## config.mk

```make
export PLATFORM = ihp-sg13g2
export DESIGN_NAME = top
export DESIGN_NICKNAME = d
export VERILOG_FILES = /design/src/rtl/top.sv
export SDC_FILE = /design/constraint.sdc
export NUM_CORES = 2
export LEC_CHECK = 0
export BUFFER_PORTS_ARGS = -buffer_cell sg13g2_buf_2
export CAP_MARGIN = 10
export CORE_MARGIN = 17
export CORE_UTILIZATION = 55
export CTS_BUF_LIST = sg13g2_buf_2
export DETAILED_ROUTE_END_ITERATION = 8
export MAX_ROUTING_LAYER = Metal4
export PLACE_DENSITY_LB_ADDON = 0.15
export REMOVE_ABC_BUFFERS = 1
export SYNTH_ARGS = -nofsm -noshare
export SYNTH_HDL_FRONTEND = slang
export SYNTH_SLANG_ARGS = --single-unit
```

## constraint.sdc

```tcl
create_clock -name clk -period 2.45 [get_ports clk]
set_input_delay 0.1225 -clock clk [delete_from_list [all_inputs] [get_ports clk]]
set_output_delay 0.1225 -clock clk [all_outputs]
set_load 0.05 [all_outputs]
```

## src/rtl/top.sv

```systemverilog
`default_nettype none
// top: non-pipelined 8-bit von Neumann core (VEC/FETCH/IMM/EXEC/HALT), 256x8 memory, R0-R3.
// Optional feature macro: INTERRUPT_EN (level interrupt with PC/CCR shadow and RTI).

module top_memory (
  input  logic       clk,
  input  logic       we,
  input  logic [7:0] addr,
  input  logic [7:0] wdata,
  output logic [7:0] rdata
);
  logic [7:0] Mem [0:255];

  assign rdata = Mem[addr];

  always_ff @(posedge clk) begin
    if (we) Mem[addr] <= wdata;
  end
endmodule

module top_regfile (
  input  logic       clk,
  input  logic       we,
  input  logic [1:0] waddr,
  input  logic [7:0] wdata,
  input  logic [1:0] ra_addr,
  input  logic [1:0] rb_addr,
  output logic [7:0] ra_data,
  output logic [7:0] rb_data
);
  logic [7:0] file [0:3];

  assign ra_data = file[ra_addr];
  assign rb_data = file[rb_addr];

  always_ff @(posedge clk) begin
    if (we) file[waddr] <= wdata;
  end
endmodule

module top (
  input  logic       clk,
  input  logic       rst,
  input  logic [7:0] In_port,
  input  logic       int_req,  // interrupt request; "int" is a reserved word
  output logic [7:0] Out_port,
  output logic       HLT
);
  typedef enum logic [2:0] {S_VEC, S_FETCH, S_IMM, S_EXEC, S_HALT} state_t;

  state_t     state_q, state_d;
  logic [7:0] PC, pc_d;
  logic [3:0] CCR_out, ccr_d;
  logic [7:0] ir_q, ir_d, opr_q, opr_d, out_q, out_d;
  logic       hlt_q, hlt_d;
  logic [3:0] op;
  logic [1:0] ra, rb;
  logic [7:0] ra_val, rb_val, mem_rdata, mem_addr, mem_wdata, rf_wdata;
  logic       mem_we, rf_we, branch, int_take;
  logic [1:0] rf_waddr;
  logic [9:0] alu;  // {V, C, result}

  assign op       = ir_q[7:4];
  assign ra       = ir_q[3:2];
  assign rb       = ir_q[1:0];
  assign Out_port = out_q;
  assign HLT      = hlt_q;

`ifdef INTERRUPT_EN
  logic       in_svc_q, in_svc_d;
  logic [7:0] spc_q, spc_d;
  logic [3:0] sccr_q, sccr_d;
  assign int_take = (state_q == S_FETCH) && int_req && !in_svc_q;
`else
  logic unused_int;
  assign unused_int = int_req;
  assign int_take   = 1'b0;
`endif

  top_memory u_Memory (
    .clk(clk), .we(mem_we), .addr(mem_addr), .wdata(mem_wdata), .rdata(mem_rdata)
  );

  top_regfile regFile (
    .clk(clk), .we(rf_we), .waddr(rf_waddr), .wdata(rf_wdata),
    .ra_addr(ra), .rb_addr(rb), .ra_data(ra_val), .rb_data(rb_val)
  );

  function automatic logic [9:0] f_add(input logic [7:0] x, input logic [7:0] y);
    logic [8:0] s;
    s = {1'b0, x} + {1'b0, y};
    return {(x[7] == y[7]) && (s[7] != x[7]), s[8], s[7:0]};
  endfunction

  // Carry bit of the result is the borrow out.
  function automatic logic [9:0] f_sub(input logic [7:0] x, input logic [7:0] y);
    logic [8:0] s;
    s = {1'b0, x} - {1'b0, y};
    return {(x[7] != y[7]) && (s[7] != x[7]), s[8], s[7:0]};
  endfunction

  always_comb begin
    state_d   = state_q;
    pc_d      = PC;
    ccr_d     = CCR_out;
    ir_d      = ir_q;
    opr_d     = opr_q;
    out_d     = out_q;
    hlt_d     = hlt_q;
    mem_addr  = PC;
    mem_we    = 1'b0;
    mem_wdata = ra_val;
    rf_we     = 1'b0;
    rf_waddr  = ra;
    rf_wdata  = 8'h00;
    alu       = 10'd0;
    branch    = 1'b0;
`ifdef INTERRUPT_EN
    in_svc_d  = in_svc_q;
    spc_d     = spc_q;
    sccr_d    = sccr_q;
`endif
    case (state_q)
      S_VEC: begin
        mem_addr = 8'h00;
        pc_d     = mem_rdata;
        state_d  = S_FETCH;
      end
      S_FETCH: begin
        if (int_take) begin
          mem_addr = 8'h01;
          pc_d     = mem_rdata;
`ifdef INTERRUPT_EN
          in_svc_d = 1'b1;
          spc_d    = PC;
          sccr_d   = CCR_out;
`endif
        end else begin
          ir_d    = mem_rdata;
          pc_d    = PC + 8'd1;
          state_d = (mem_rdata[7:4] >= 4'h8 && mem_rdata[7:4] <= 4'hA) ? S_IMM : S_EXEC;
        end
      end
      S_IMM: begin
        opr_d   = mem_rdata;
        pc_d    = PC + 8'd1;
        state_d = S_EXEC;
      end
      S_EXEC: begin
        state_d = S_FETCH;
        case (op)
          4'h1: begin rf_we = 1'b1; rf_wdata = rb_val; end
          4'h2, 4'h3: begin
            alu      = (op == 4'h2) ? f_add(ra_val, rb_val) : f_sub(ra_val, rb_val);
            rf_we    = 1'b1;
            rf_wdata = alu[7:0];
            ccr_d    = {alu[9:8], alu[7], alu[7:0] == 8'h00};
          end
          4'h4, 4'h5: begin
            rf_we    = 1'b1;
            rf_wdata = (op == 4'h4) ? (ra_val & rb_val) : (ra_val | rb_val);
            ccr_d    = {CCR_out[3:2], rf_wdata[7], rf_wdata == 8'h00};
          end
          4'h6: begin
            // NOT carries V/C through so one flag expression covers all four.
            case (ra)
              2'd0:    alu = f_add(rb_val, 8'h01);
              2'd1:    alu = f_sub(rb_val, 8'h01);
              2'd2:    alu = {CCR_out[3:2], ~rb_val};
              default: alu = f_sub(8'h00, rb_val);
            endcase
            rf_we    = 1'b1;
            rf_waddr = rb;
            rf_wdata = alu[7:0];
            ccr_d    = {alu[9:8], alu[7], alu[7:0] == 8'h00};
          end
          4'h7: begin
            if (ra == 2'd0) begin
              out_d = rb_val;
            end else if (ra == 2'd1) begin
              rf_we    = 1'b1;
              rf_waddr = rb;
              rf_wdata = In_port;
            end
          end
          4'h8: begin rf_we = 1'b1; rf_wdata = opr_q; end
          4'h9: begin mem_addr = opr_q; rf_we = 1'b1; rf_wdata = mem_rdata; end
          4'hA: begin mem_addr = opr_q; mem_we = 1'b1; end
          4'hB: begin mem_addr = rb_val; rf_we = 1'b1; rf_wdata = mem_rdata; end
          4'hC: begin mem_addr = rb_val; mem_we = 1'b1; end
          4'hD: begin
            branch = (ra == 2'd3) ? 1'b1 : CCR_out[ra];
            if (branch) begin
              pc_d = rb_val;
              if (ra != 2'd3) ccr_d[ra] = 1'b0;
            end
          end
          4'hE: begin
`ifdef INTERRUPT_EN
            if (ra == 2'd0) begin
              pc_d     = spc_q;
              ccr_d    = sccr_q;
              in_svc_d = 1'b0;
            end
`endif
          end
          4'hF: begin hlt_d = 1'b1; state_d = S_HALT; end
          default: ;
        endcase
      end
      default: ;
    endcase
  end

  always_ff @(posedge clk or posedge rst) begin
    if (rst) begin
      state_q <= S_VEC;
      PC      <= 8'h00;
      CCR_out <= 4'h0;
      ir_q    <= 8'h00;
      opr_q   <= 8'h00;
      out_q   <= 8'h00;
      hlt_q   <= 1'b0;
    end else begin
      state_q <= state_d;
      PC      <= pc_d;
      CCR_out <= ccr_d;
      ir_q    <= ir_d;
      opr_q   <= opr_d;
      out_q   <= out_d;
      hlt_q   <= hlt_d;
    end
  end

`ifdef INTERRUPT_EN
  always_ff @(posedge clk or posedge rst) begin
    if (rst) begin
      in_svc_q <= 1'b0;
      spc_q    <= 8'h00;
      sccr_q   <= 4'h0;
    end else begin
      in_svc_q <= in_svc_d;
      spc_q    <= spc_d;
      sccr_q   <= sccr_d;
    end
  end
`endif
endmodule
`default_nettype wire

```

==> results.json <==
{
  "hold_class": "in -> async",
  "outcome": "finished with violations",
  "period_share_pct": 130.5,
  "ff_latch_area_um2": 103800,
  "p_switching_mw": 9.633,
  "ys_top_cells_by_count": "dfrbpq_1 (2119), mux2_1 (1218), nand2_1 (1134)",
  "fin_crit_ps": 3196,
  "place_area_um2": 211800,
  "htreeDepth": 7,
  "die-area_um2": 373800,
  "syn_avg_cell_area_um2": 22.80,
  "ys_seq_area_share_pct": 56.61,
  "nets": 11845,
  "synth.most_common_cell": "dfrbpq_1",
  "die_h_um": 611.4,
  "finalHoldViolCount": 0,
  "grt_pass1_wl_um": 636700,
  "finalPower_mw": 61.61,
  "vdd_ir_drop_max_uv": 6938,
  "track_usage_pct": 20.41,
  "synthSimpleGateAreaFrac_pct": 6.671,
  "avgRoutedWirePerCell_um": 36.81,
  "antenna_found_initial": 2,
  "synth_area_leaders": "dfrbpq_1 (57%), mux2_1 (12%), mux4_1 (10%), o21ai_1 (4.9%), nand2_1 (4.5%)",
  "cts_tree": "built",
  "core_um2": 331500,
  "numPortBuffers": 18,
  "violations": "fanout limit, setup timing",
  "p_per_area_nw_per_um2": 274.1,
  "ys_ff_latch": 2119,
  "design_area_um2": 224700,
  "tightest_slew_ps": 531.2,
  "clockPowerShare_pct": 24.0,
  "postRouteWirelength_um": 444900,
  "maxSlewViolCount": 0,
  "setup_slack_ps": -746.2,
  "synth-xor-area-share_pct": 0.3166,
  "cts_made_buffers": 637,
  "fillers": 14766,
  "synth_top_area_share_pct": 56.61,
  "relSlewSlack_pct": 78.81,
  "drv_fanout": 1,
  "start_util_pct": 55.32,
  "tapCellCount": 0,
  "cp.arrival_ps": 4090,
  "grt_max_degree": 17,
  "ios": 20,
  "end_kind": "flop",
  "clock-sinks": 2119,
  "rows": 152,
  "layout-drive-gt1-share_pct": 17.08,
  "timing.fmax_ghz": 0.3129,
  "path_clk_slew_ps": 60,
  "first_pass_iters": 5,
  "synth_comb_area_leader": "multiplexers",
  "clockBufferDepth": 4,
  "path_class": "reg -> reg",
  "rsz0062_at_grt": "true",
  "drtAntennaViolNets": 0,
  "drv_cap": 0,
  "yosys.area.top_type": "dfrbpq_1",
  "grt_pass1_vias": 77087,
  "cell_internal_pwr_mw": 51.96,
  "critPathLaunchType": "flop",
  "synth_area_um2": 183400,
  "finalWeightedCongestion": 0.6381,
  "whs_ps": 241.9,
  "fin_util_pct": 67.79,
  "multi_input_area_um2": 69400,
  "setup_viol": 1299,
  "drtIter0Drc": 4931,
  "tns_ps": -87270,
  "die_w_um": 611.4,
  "synth_cell_types": 38,
  "ys_warn_count": 1,
  "drc_errors": 0,
  "synth_ff_type": "dfrbpq_1",
  "crit_fanout": 8,
  "grt-ovfl-total": 0,
  "clk_latency_ps": 1060,
  "dpl.hpwl_um": 336600,
  "required_ps": 3340,
  "vias": 74728,
  "power_frac_comb_pct": 0.7,
  "synth_mux_area_share_pct": 22.54,
  "area_growth_pct": 22.54,
  "finClkSkew_ps": 100.6,
  "pwr-share-seq_pct": 75.3,
  "switching_share_pct": 15.64,
  "syn_inst": 8042,
  "synth_compound_area_share_pct": 7.845,
  "vias_per_cell": 6.183,
  "leakage_nw": 8166,
  "cts-root-buf": "buf_2"
}
## cells in the final DEF (no fill, tap or decap), types with 25 or more instances in the layout
| master | n |
|---|---|
| buf_1 | 884 |
| a22oi_1 | 283 |
| tiehi | 2080 |
| inv_2 | 27 |
| buf_4 | 329 |
| nand3_1 | 54 |
| nor2_1 | 177 |
| dfrbpq_1 | 2113 |
| inv_1 | 245 |
| nand2b_1 | 25 |
| a21oi_1 | 115 |
| o21ai_1 | 999 |
| mux4_1 | 505 |
| mux2_1 | 1218 |
| xnor2_1 | 33 |
| buf_2 | 1007 |
| nor2_2 | 44 |
| nand2_2 | 35 |
| buf_8 | 413 |
| a221oi_1 | 27 |
| nand2_1 | 1101 |
| a21oi_2 | 59 |
| buf_16 | 99 |
## state kept, by name (all words and copies together), names as in the netlist
register      cells
Out_port          8
PC                8
state_q           3
opr_q             8
HLT               1
CCR_out           3
regFile.file     32
u_Memory.Mem   2048
ir_q              8
## power groups by stage
| stage | clock, mW | combinational, mW | sequential, mW |
|---|---|---|---|
| floorplan | 0 | 0.318 | 47.2 |
| global placement | 0 | 0.330 | 47.2 |
| detailed placement | 0 | 0.330 | 47.2 |
| CTS | 14.4 | 0.345 | 46.4 |
| global route | 16.0 | 0.493 | 46.3 |
| finish | 14.8 | 0.421 | 46.4 |
## what timing repair did
action	4_1_cts	5_1_grt
setup endpoints to repair	2107	2102
setup buffers	104	79
resized for setup	348	237
pin swaps	130	121
endpoints found under the hold margin	66	12
hold buffers	15	3
## worst paths after layout
check,slack [ps],startpoint,to,depth (start not counted)
setup reg to reg,-750,ir_q[4]$_DFFE_PP0P_,regFile.file[3][6]$_DFFE_PP_,20
max in group asynchronous,1480,rst,PC[6]$_DFFE_PP0P_,7
min in group clk,260,In_port[7],regFile.file[0][7]$_DFFE_PP_,7
hold reg to reg,290,u_Memory.Mem[106][6]$_DFFE_PP_,u_Memory.Mem[106][6]$_DFFE_PP_,2
hold / removal,240,rst,opr_q[2]$_DFFE_PP0P_,4
setup / recovery,-750,ir_q[4]$_DFFE_PP0P_,regFile.file[3][6]$_DFFE_PP_,20
## critical path, cell delays in order (launching register included)
cell	delay [ps]
dfrbpq_2	220
o21ai_1	140
nand4_1	190
buf_2	140
and3_1	100
a21oi_2	90
buf_8	140
buf_4	140
buf_8	110
buf_4	150
mux4_1	270
a22oi_1	130
a21oi_2	110
buf_4	110
nor4_1	150
and2_1	140
nand4_1	200
buf_4	150
a221oi_1	160
buf_2	150
o21ai_1	70
## kinds of logic (layout without fill, tap and decap cells)
logic type,after synthesis,in the layout
DFF,2119,2119
muxes,1723,1723
and+or+nand+nor,1595,1595
AOI/OAI and AO/OA,1504,1504
buffers and inverters,1060,3024
xor gates and xnor gates,40,40
other,1,2082
## cell type report
class	instances	area share (%)
antenna	2	0.004844
clock inverter	233	0.5845
tie	2080	6.717
clock buffer	657	2.652
sequential	2119	46.20
timing repair buffer	2093	12.86
inverter	41	0.1058
multi-input combinational	4862	30.88
## metrics by stage
stage	std cells	setup WS [ps]
floorplan	9102	-11810
global placement	11031	-998.3
detailed placement	11036	-1454
CTS	12032	-652.4
global route	12085	-942.5
finish	12087	-746.2
## per-layer routing
metal	track usage (%)	up-vias	wire length (um)
Metal5	-	-	0
Metal4	0.6302	0	21770
Metal3	24.64	2340	201300
Metal2	34.99	35910	221800
Metal1	-	36478	-
(Power assumes the default switching activity.)
